==> config.mk <==
export PLATFORM = ihp-sg13g2
export DESIGN_NAME = reset_sequencer_flat
export DESIGN_NICKNAME = d
export VERILOG_FILES = /design/src/rtl/reset_sequencer_if.sv /design/src/rtl/reset_sequencer.sv /design/src/flat_wrapper.sv
export SDC_FILE = /design/constraint.sdc
export NUM_CORES = 1
export LEC_CHECK = 0
export ABC_AREA = 0
export BUFFER_PORTS_ARGS = -buffer_cell sg13g2_buf_2
export CAP_MARGIN = 20
export CORE_AREA = 30 30 93 96
export CTS_CLUSTER_DIAMETER = 200
export DETAILED_ROUTE_END_ITERATION = 7
export DIE_AREA = 0 0 123 126
export PLACE_DENSITY = 0.42
export SYNTH_ARGS = -nofsm -noshare
export SYNTH_HDL_FRONTEND = slang
export SYNTH_SLANG_ARGS = --single-unit
==> constraint.sdc <==
create_clock -name i_clk_mhz -period 2.5 [get_ports i_clk_mhz]
set_input_delay 0.375 -clock i_clk_mhz [delete_from_list [all_inputs] [get_ports i_clk_mhz]]
set_output_delay 0.375 -clock i_clk_mhz [all_outputs]
set_load 0.01 [all_outputs]
==> src/rtl/reset_sequencer_if.sv <==
// Lock input and reset outputs of reset_sequencer, grouped for connection.
// The master side is the sequencer; the slave side is the clock environment and its consumers.
interface reset_sequencer_if;
    logic       i_mmcm_locked;
    logic       o_rst_mhz;
    logic       o_rst_done;
    logic [1:0] o_state;

    modport master (
        input  i_mmcm_locked,
        output o_rst_mhz,
        output o_rst_done,
        output o_state
    );

    modport slave (
        output i_mmcm_locked,
        input  o_rst_mhz,
        input  o_rst_done,
        input  o_state
    );
endinterface

==> src/rtl/reset_sequencer.sv <==
// Source-clock reset sequencer: synchronizes board reset and MMCM lock, filters lock,
// holds reset for a minimum period, then releases o_rst_mhz synchronously.
module reset_sequencer #(
    parameter int unsigned par_sync_stages = 2,
    parameter int unsigned par_lock_filter = 8,
    parameter int unsigned par_hold_cycles = 16
) (
    input  logic               i_clk_mhz,
    input  logic               i_rstn_mhz,
    reset_sequencer_if.master  io_seq
);

    typedef enum logic [1:0] {
        StWaitLock = 2'd0,
        StFilter   = 2'd1,
        StHold     = 2'd2,
        StRun      = 2'd3
    } state_e;

    localparam int unsigned CntMax =
        (par_lock_filter > par_hold_cycles) ? par_lock_filter : par_hold_cycles;
    localparam int unsigned CntW = $clog2(CntMax) + 1;

    logic [par_sync_stages-1:0] r_rstn_sync;
    logic [par_sync_stages-1:0] r_lock_sync;
    state_e                     r_state;
    state_e                     w_state_next;
    logic [CntW-1:0]            r_cnt;
    logic [CntW-1:0]            w_cnt_next;
    logic                       r_rst;
    logic                       r_done;
    logic                       w_rst_next;
    logic                       w_done_next;
    logic                       w_rstn_sync;
    logic                       w_lock_sync;
    logic                       w_filter_done;
    logic                       w_hold_done;

    // Both chains clear on board reset so a stale lock cannot skip the filter.
    always_ff @(posedge i_clk_mhz or negedge i_rstn_mhz) begin
        if (!i_rstn_mhz) begin
            r_rstn_sync <= '0;
            r_lock_sync <= '0;
        end else begin
            r_rstn_sync <= {r_rstn_sync[par_sync_stages-2:0], 1'b1};
            r_lock_sync <= {r_lock_sync[par_sync_stages-2:0], io_seq.i_mmcm_locked};
        end
    end

    assign w_rstn_sync   = r_rstn_sync[par_sync_stages-1];
    assign w_lock_sync   = r_lock_sync[par_sync_stages-1];
    assign w_filter_done = (r_cnt == CntW'(par_lock_filter - 1));
    assign w_hold_done   = (r_cnt == CntW'(par_hold_cycles - 1));

    always_ff @(posedge i_clk_mhz or negedge i_rstn_mhz) begin
        if (!i_rstn_mhz) begin
            r_state <= StWaitLock;
            r_cnt   <= '0;
        end else begin
            r_state <= w_state_next;
            r_cnt   <= w_cnt_next;
        end
    end

    always_comb begin
        w_state_next = r_state;
        w_cnt_next   = r_cnt;
        case (r_state)
            StWaitLock: begin
                if (w_rstn_sync && w_lock_sync) begin
                    w_state_next = StFilter;
                    w_cnt_next   = '0;
                end
            end
            StFilter: begin
                if (!w_lock_sync) begin
                    w_state_next = StWaitLock;
                    w_cnt_next   = '0;
                end else if (w_filter_done) begin
                    w_state_next = StHold;
                    w_cnt_next   = '0;
                end else begin
                    w_cnt_next = r_cnt + CntW'(1);
                end
            end
            StHold: begin
                if (!w_lock_sync) begin
                    w_state_next = StWaitLock;
                    w_cnt_next   = '0;
                end else if (w_hold_done) begin
                    w_state_next = StRun;
                    w_cnt_next   = '0;
                end else begin
                    w_cnt_next = r_cnt + CntW'(1);
                end
            end
            StRun: begin
                if (!w_lock_sync) begin
                    w_state_next = StWaitLock;
                    w_cnt_next   = '0;
                end
            end
            default: begin
                w_state_next = StWaitLock;
                w_cnt_next   = '0;
            end
        endcase
    end

    // Outputs are decoded from the next state so they change on the same edge as r_state.
    always_comb begin
        w_rst_next  = (w_state_next != StRun);
        w_done_next = (r_state == StHold) && (w_state_next == StRun);
    end

    always_ff @(posedge i_clk_mhz or negedge i_rstn_mhz) begin
        if (!i_rstn_mhz) begin
            r_rst  <= 1'b1;
            r_done <= 1'b0;
        end else begin
            r_rst  <= w_rst_next;
            r_done <= w_done_next;
        end
    end

    assign io_seq.o_rst_mhz  = r_rst;
    assign io_seq.o_rst_done = r_done;
    assign io_seq.o_state    = r_state;

endmodule

==> src/flat_wrapper.sv <==
// flat-port wrapper written by rule: the top's interface ports become plain ports
module reset_sequencer_flat 
#(
    parameter int unsigned par_sync_stages = 2,
    parameter int unsigned par_lock_filter = 8,
    parameter int unsigned par_hold_cycles = 16
)
  (i_clk_mhz, i_rstn_mhz, io_seq_i_mmcm_locked, io_seq_o_rst_mhz, io_seq_o_rst_done, io_seq_o_state);
  reset_sequencer_if io_seq_i ();
  input  logic i_clk_mhz;
  input  logic i_rstn_mhz;
  input wire logic [$bits(io_seq_i.i_mmcm_locked)-1:0] io_seq_i_mmcm_locked;
  output wire logic [$bits(io_seq_i.o_rst_mhz)-1:0] io_seq_o_rst_mhz;
  output wire logic [$bits(io_seq_i.o_rst_done)-1:0] io_seq_o_rst_done;
  output wire logic [$bits(io_seq_i.o_state)-1:0] io_seq_o_state;
  assign io_seq_i.i_mmcm_locked = io_seq_i_mmcm_locked;
  assign io_seq_o_rst_mhz = io_seq_i.o_rst_mhz;
  assign io_seq_o_rst_done = io_seq_i.o_rst_done;
  assign io_seq_o_state = io_seq_i.o_state;
  reset_sequencer #(.par_sync_stages(par_sync_stages), .par_lock_filter(par_lock_filter), .par_hold_cycles(par_hold_cycles)) u_core (.i_clk_mhz(i_clk_mhz), .i_rstn_mhz(i_rstn_mhz), .io_seq(io_seq_i));
endmodule
==> results of run 1 <==
==> synthesized netlist by cell type (2+ instances only) <==
cell type	instances	share of area [%]
nor3_1	3	2.4
dfrbpq_1	13	56
a21oi_1	7	5.6
nand4_1	2	1.9
nand3_1	5	4.0
o21ai_1	4	3.2
nand2_1	4	2.6
a221oi_1	2	2.6
inv_1	9	4.3
==> flip-flops by register name (all words and copies together) (netlist names) <==
register,cells
u_core.io_seq.o_rst_mhz,1
u_core.r_lock_sync,2
u_core.r_rstn_sync,2
u_core.io_seq.o_state,2
u_core.io_seq.o_rst_done,1
u_core.r_cnt,5
==> worst max-delay path, delay by kind of cell (launching register included) <==
kind	cells	cell delay [ns]
simple gates	2	0.28
xor+xnor	1	0.17
compound gates	1	0.05
buf+inv	1	0.17
flops	1	0.23
==> cell families after synthesis <==
| group | synth area share (%) |
|---|---|
| compound gates | 13.42 |
| xor+xnor | 2.556 |
| buf+inv | 10.38 |
| flops | 56.07 |
| mux | 1.597 |
| other cells | 0.6390 |
| simple gates | 15.34 |
==> metal layers <==
metal	global-route usage, %	vias to the layer above	routed length [µm]
Metal1	-	241	-
Metal2	3.974	189	865
Metal3	3.039	2	826
Metal4	0	0	4
Metal5	0	-	0
==> path summary, 6_finish.rpt <==
check                                          from                    end  slack, ns  cells past startpoint
setup reg to reg           u_core.io_seq.o_state[1]        u_core.r_cnt[3]       1.49                      5
setup / recovery           u_core.io_seq.o_state[1]        u_core.r_cnt[3]       1.49                      5
hold / removal                u_core.r_lock_sync[0]  u_core.r_lock_sync[1]       0.20                      0
hold reg to reg               u_core.r_lock_sync[0]  u_core.r_lock_sync[1]       0.20                      0
min in group asynchronous                i_rstn_mhz        u_core.r_cnt[3]       0.44                      1
max in group asynchronous                i_rstn_mhz  u_core.r_lock_sync[0]       1.79                      2
==> final cells by class <==
cell class,instances,area (µm²)
inverter,9,48.99
tie,1,7.258
clock inverter,1,5.443
fill,273,2834
sequential,13,636.9
clock buffer,3,27.22
timing repair buffer,9,76.20
multi-input combinational,37,373.8
==> power breakdown <==
| group | internal [µW] | switching [µW] | total (µW) |
|---|---|---|---|
| sequential | 292 | 6.98 | 299 |
| clock | 25.3 | 41.7 | 67.2 |
| combinational | 11.8 | 16.0 | 27.9 |
| total | 329 | 64.7 | 394 |
==> stage by stage <==
stage	area [µm²]	util (%)	setup WS, ns	std cells
6_report	1176	29.32	1.494	73
5_1_grt	1176	29.32	1.401	73
4_1_cts	1176	29.32	1.478	73
3_5_place_dp	1143	28.51	1.509	69
3_3_place_gp	1143	28.51	1.510	69
2_1_floorplan	1136	-	1.648	62
==> results.cfg, run 1 <==
[run_status]
status = finished clean

[routing]
wire_per_inst_um = 23.23
drc = 0
routed_wl_um = 1696
via_count = 432
drtIter0Drc = 33
via_per_inst = 5.918
ant_nets = 0
firstDrtPassIters = 2

[grt]
grt_max_degree = 9
antenna_found_initial = 0
overflow = 0
grt_pass1_wl_um = 2851
track_usage_pct = 1.727
grt_pass1_vias = 479

[pwr]
total_power_uw = 394.0
p_leak_uw = 0.1806
ir_worst_vdd_mv = 1.894
p_per_area_nw_per_um2 = 335.1

[worst_setup_path]
worstPathRequired_ns = 2.55
crit_chain = buf_1, xor2_1, and2_2, nand4_1, o21ai_1
crit_path_top_delay_cell = dfrbpq_1
crit_type = reg2reg
crit_arrival_ns = 1.06
crit_path_start_kind = flip-flop
crit_path_max_fanout = 8
critPathCaptureType = flip-flop
max_stage_delay_ns = 0.23

[final_layout]
nets = 77
areaGrowthSynthToFinish_pct = 3.514
layout_common_cells = dfrbpq_1 (13), inv_1 (10), buf_2 (9), a21oi_1 (7), nand3_1 (5)
layout_commonest_cell = dfrbpq_1
n_antenna_cell = 0
final_layout_size_suffix_gt1_share_pct = 15.07

[timing]
min_period_over_period_pct = 40.24
rsz0062_at_grt = false
fin_worst_skew_ns = 0.0005415
min_period_ns = 1.006
slew_headroom_pct = 91.44
setup_viol = 0
tns_ns = 0
fmax_mhz = 994.2
hold_violations = 0
slew_violations = 0
drv_fanout = 0
hold_slack_ns = 0.2044
tightestPinTransition_ns = 0.2147

[clock_tree]
ctsHoldBuffers = 0
clkLatencyLatePin_ns = 0.17
htree_num_levels = 1
cts_tree = built
cts_buffer_depth = 2
root_buffer = buf_2
clkTransAtPathRegs_ns = 0.07
cts_buffers = 3
postCtsSetupBuffers = 0
cts_resized = 0
cts.sinks = 13

[placed_design]
place.gp.congestion = 0.4842
hpwl_um = 1299
portBuffers = 6

[floorplanning]
start_util_pct = 28.33
num_rows = 17
io_pins = 7
tap_cells = 0
coreArea_um2 = 4010
fp.dieH_um = 126
dieArea_um2 = 15500
die_x_um = 123

[yosys]
synth_ff_type = dfrbpq_1
ys_warn_count = 1
synth_area_um2 = 1136
syn_nets = 65
synth_cell_types = 22
yosys_register_bits = 13
avgSynthCellArea_um2 = 18.32
synthCells = 62
ys_seq_area_share_pct = 56.07

[worst_hold_path]
hold_path.class = reg2reg

[flow_run]
cap_violations = 0
(Power assumes the default switching activity.)
==> inputs of run 2 (changes only) <==
Clock period 2.5 ns to 0.95 ns, I/O delays scaled along.
==> run 2 against run 1 <==
Hold slack lost 0.16 ns. Flip-flop and latch count did not move. Highest routed layer unchanged. Clock skew is 0.0039 ns higher. Largest power group unchanged. Total power increased to 2.6 times the previous value. Clock power rose to 2.7 times the previous value. Largest cell class unchanged. Critical endpoint unchanged. Design area is 1.2% higher.
==> results.cfg, run 2 (synthesis results as in run 1) <==
[routing]
ant_nets = 0
via_count = 445
drtIter0Drc = 28
routed_wl_um = 1667
drc = 0
via_per_inst = 6.014
wire_per_inst_um = 22.53
firstDrtPassIters = 4

[timing]
hold_violations = 0
tns_ns = 0
setup_viol = 0
fin_worst_skew_ns = 0.004392
fmax_mhz = 1177
slew_headroom_pct = 91.10
rsz0062_at_grt = true
tightestPinTransition_ns = 0.2231
drv_fanout = 0
min_period_over_period_pct = 89.44
slew_violations = 0
min_period_ns = 0.8497

[placed_design]
portBuffers = 6
place_area_um2 = 1154
hpwl_um = 1284
place.gp.congestion = 0.4756

[grt]
grt_pass1_vias = 460
antenna_found_initial = 0
grt_max_degree = 8
track_usage_pct = 1.643
overflow = 0
grt_pass1_wl_um = 2757

[final_layout]
multi_input_area_um2 = 373.8
n_fill_cell = 277
n_antenna_cell = 0
largest_reg_flops = 5
fin_util_pct = 29.68
ff_latch_area_um2 = 638.7
final_layout_size_suffix_gt1_share_pct = 20.27
regMostFlops = u_core.r_cnt
finalInstanceArea_um2 = 1190
areaGrowthSynthToFinish_pct = 4.793
layout_common_cells = buf_2 (12), dfrbpq_1 (12), inv_1 (10), a21oi_1 (7), nand3_1 (5)
nets = 78

[worst_setup_path]
crit_path_max_fanout = 6
rr_worst_depth = 4
r2r_end = u_core.r_cnt[3]
cp-startpoint = u_core.r_lock_sync[1]
crit_path_top_delay_cell = dfrbpq_1
max_stage_delay_ns = 0.24
crit_arrival_ns = 0.90
critPathCaptureType = flip-flop
cpMostUsedCell = o21ai_1
crit_chain = a21o_1, o21ai_1, a21oi_1, o21ai_1
worstPathRequired_ns = 1.00
crit_path_start_kind = flip-flop
rrSetupSlack_ns = 0.10
r2r_start = u_core.r_lock_sync[1]
crit_type = reg2reg
cp-endpoint = u_core.r_cnt[3]

[pwr]
p_leak_uw = 0.1795
total_power_uw = 1043
ir_worst_vdd_mv = 4.196
p_per_area_nw_per_um2 = 876.2

[floorplanning]
dieArea_um2 = 15500
coreArea_um2 = 4010
fp.dieH_um = 126
io_pins = 7
die_x_um = 123
start_util_pct = 28.33
tap_cells = 0
num_rows = 17

[clock_tree]
cts.sinks = 13
ctsHoldBuffers = 0
clkLatencyLatePin_ns = 0.17
htree_num_levels = 1
clkTransAtPathRegs_ns = 0.08
cts_tree = built
cts_buffer_depth = 2
cts_buffers = 3
root_buffer = buf_2
cts_resized = 0
postCtsSetupBuffers = 0

[flow_run]
cap_violations = 0

[run_status]
status = finished clean

[worst_hold_path]
hold_path.class = in2reg
## run 2: cell types whose count changed in the layout (fill, tap and decap cells not counted)
cell | previous run | this run
dfrbpq_2 | 0 | 1
buf_1 | 3 | 1
buf_2 | 9 | 12
dfrbpq_1 | 13 | 12
## run 2: worst min-delay path by stage
stage                     startpoint  cells past startpoint                    end  slack [ns]
6_report        io_seq_i_mmcm_locked                      1  u_core.r_lock_sync[0]        0.05
5_1_grt         io_seq_i_mmcm_locked                      1  u_core.r_lock_sync[0]        0.02
4_1_cts         io_seq_i_mmcm_locked                      1  u_core.r_lock_sync[0]        0.04
3_5_place_dp   u_core.r_lock_sync[0]                      0  u_core.r_lock_sync[1]        0.18
3_3_place_gp   u_core.r_lock_sync[0]                      0  u_core.r_lock_sync[1]        0.18
2_1_floorplan   io_seq_i_mmcm_locked                      0  u_core.r_lock_sync[0]        0.17
## run 2: metal layers
metal	vias up	GRT usage, %	wire length [µm]
Metal5	-	0	0
Metal4	0	0	23
Metal3	4	2.972	811
Metal2	195	3.675	832
Metal1	246	-	-
## run 2: area by class of cell
cell class,instances,share of cell area [%]
Clock buffer,3,2.287
Clock inverter,1,0.4573
Inverter,9,4.116
Multi-Input combinational cell,37,31.40
Sequential cell,13,53.66
Tie cell,1,0.6098
Timing Repair Buffer,10,7.469
## run 2: power breakdown
part | switching [µW] | internal (µW) | total (µW)
Combinational | 44.6 | 33.7 | 78.3
Clock | 113 | 66.8 | 180
Sequential | 16.3 | 768 | 784
Total | 174 | 868 | 1040
## run 2: worst max-delay path, delay by kind of cell, from the launching register on
kind | cells | cell delay [ns]
flip-flops | 1 | 0.24
AO/OA/AOI/OAI | 4 | 0.49
## run 2: through the flow
step,cells,setup slack [ns],hold WS [ns]
after floorplan,62,0.09845,0.1747
after global placement,70,0.07727,0.1843
after detailed placement,70,0.1066,0.1842
after CTS,74,0.07496,0.03747
after global routing,74,-0.007670,0.02073
final,74,0.1003,0.04939
==> inputs of run 3 (changes only) <==
Settings changed: ABC_AREA 0 to 1, PLACE_DENSITY 0.42 to not set, PLACE_DENSITY_LB_ADDON set to 0.1.
==> run 3 against run 2 <==
Setup slack gained 0.043 ns. Clock-buffer cell count stayed put. Sequential power increased by 5.9%. Sequential share of layout area is 2.4 points higher. First-iteration DRC count shrank 57%. Clock power about the same. Clock skew shrank 0.00097 ns. Routed wire length fell by 11%. Combinational power is 16% higher. Non-clock buffer count decreased by 3.
==> results.cfg, run 3 <==
[yosys]
synthCells = 61
yosys_register_bits = 13
ys_warn_count = 1
synth_top_area_cell = dfrbpq_1
syn_nets = 64
synth_area_um2 = 1040
synth_common_cells = dfrbpq_1 (13), nand2_1 (13), inv_1 (6), nand3_1 (6), nor2_1 (6)
synth_ff_type = dfrbpq_1
synth_cell_types = 15
avgSynthCellArea_um2 = 17.04
yosys.area.top_type_share_pct = 61.26
synthTopCellsByArea = dfrbpq_1 (61%), nand2_1 (9.1%), nand3_1 (5.2%)
ys_seq_area_share_pct = 61.26

[final_layout]
n_antenna_cell = 0
n_fill_cell = 276
fin_util_pct = 28.33
layout_common_cells = nand2_1 (13), dfrbpq_1 (13), buf_2 (10), inv_1 (7)
areaGrowthSynthToFinish_pct = 9.249
nets = 76
largest_reg_flops = 5
final_layout_size_suffix_gt1_share_pct = 23.61
ff_latch_area_um2 = 636.9
multi_input_area_um2 = 362.9
regMostFlops = u_core.r_cnt

[floorplanning]
fp.dieH_um = 126
dieArea_um2 = 15500
start_util_pct = 25.93
tap_cells = 0
coreArea_um2 = 4010
io_pins = 7
die_x_um = 123
num_rows = 17

[placed_design]
dp_slack_ns = 0.1483
portBuffers = 6
place.gp.congestion = 0.4806
hpwl_um = 1123

[routing]
via_count = 392
firstDrtPassIters = 3
via_per_inst = 5.444
drtIter0Drc = 12
wire_per_inst_um = 20.56
routed_wl_um = 1480
drc = 0
ant_nets = 0

[pwr]
total_power_uw = 1097
p_leak_uw = 0.1827
ir_worst_vdd_mv = 9.516
p_per_area_nw_per_um2 = 965.8

[timing]
drv_fanout = 0
tns_ns = 0
min_period_over_period_pct = 84.95
hold_violations = 0
setup_viol = 0
rsz0062_at_grt = false
slew_headroom_pct = 94.46
slew_violations = 0
fin_worst_skew_ns = 0.003423
hold_slack_ns = 0.04634
tightestPinTransition_ns = 0.1390
finalWorstSetupSlack_ns = 0.1430
fmax_mhz = 1239
min_period_ns = 0.8070

[clock_tree]
cts_resized = 0
cts_buffer_depth = 2
clkTransAtPathRegs_ns = 0.07
cts_tree = built
cts_buffers = 3
htree_num_levels = 1
cts.sinks = 13
ctsHoldBuffers = 0
postCtsSetupBuffers = 0
root_buffer = buf_2
clkLatencyLatePin_ns = 0.17

[grt]
antenna_found_initial = 0
track_usage_pct = 1.475
overflow = 0
grt_max_degree = 8
grt_pass1_vias = 440
grt_pass1_wl_um = 2412

[worst_setup_path]
crit_arrival_ns = 0.87
crit_path_max_fanout = 6
crit_type = reg2reg
crit_path_start_kind = flip-flop
critPathCaptureType = flip-flop
worstPathRequired_ns = 1.01

[flow_run]
cap_violations = 0

[worst_hold_path]
hold_path.class = in2reg

[run_status]
status = finished clean
[run 3: layout make-up]
class | count | area share [%]
timing repair buffer | 7 | 5.591
clock buffer | 3 | 2.396
multi-input combinational | 41 | 31.95
tie | 1 | 0.6390
sequential | 13 | 56.07
clock inverter | 1 | 0.4792
inverter | 6 | 2.875
[run 3: path summary, 6_finish.rpt]
kind	from	end	slack (ns)	depth (start not counted)
worst max-delay path	u_core.io_seq.o_state[0]	u_core.r_cnt[1]	0.14	6
worst min-delay path	io_seq_i_mmcm_locked	u_core.r_lock_sync[0]	0.05	1
worst max register to register	u_core.io_seq.o_state[0]	u_core.r_cnt[1]	0.14	6
worst min register to register	u_core.r_rstn_sync[0]	u_core.r_rstn_sync[1]	0.20	0
max in group asynchronous	i_rstn_mhz	u_core.r_cnt[3]	0.56	2
min in group asynchronous	i_rstn_mhz	u_core.r_rstn_sync[0]	0.20	1
[run 3: layer usage]
layer | vias up | track usage [%] | wire [µm]
Metal5 | - | 0 | 0
Metal4 | 0 | 0 | 15
Metal3 | 4 | 2.364 | 676
Metal2 | 165 | 3.705 | 788
Metal1 | 223 | - | -
[run 3: worst max-delay path: stages (launching register included)]
cell	delay (ns)
dfrbpq_1	0.27
nand2_2	0.09
nor2_2	0.10
nor2_2	0.07
inv_1	0.05
a21oi_1	0.07
nor2_1	0.05
[run 3: power by group]
group          internal, µW  switching (µW)  total, µW
combinational          36.9            53.6       90.5
clock                  66.7             110        177
sequential              799            30.5        830
[run 3: kinds of logic after synthesis]
| group | count (synthesis) | synth area share [%] |
|---|---|---|
| other | 1 | 0.6981 |
| buffers and inverters | 6 | 3.141 |
| AOI/OAI and AO/OA | 5 | 4.363 |
| DFF | 13 | 61.26 |
| and+or+nand+nor | 34 | 27.75 |
| xor gates and xnor gates | 2 | 2.792 |
[run 3: metrics by stage]
stage	cells	instance area, µm²
global placement	68	1103
CTS	72	1136
global route	72	1136
finish	72	1136
detailed placement	68	1103
floorplan	61	1040
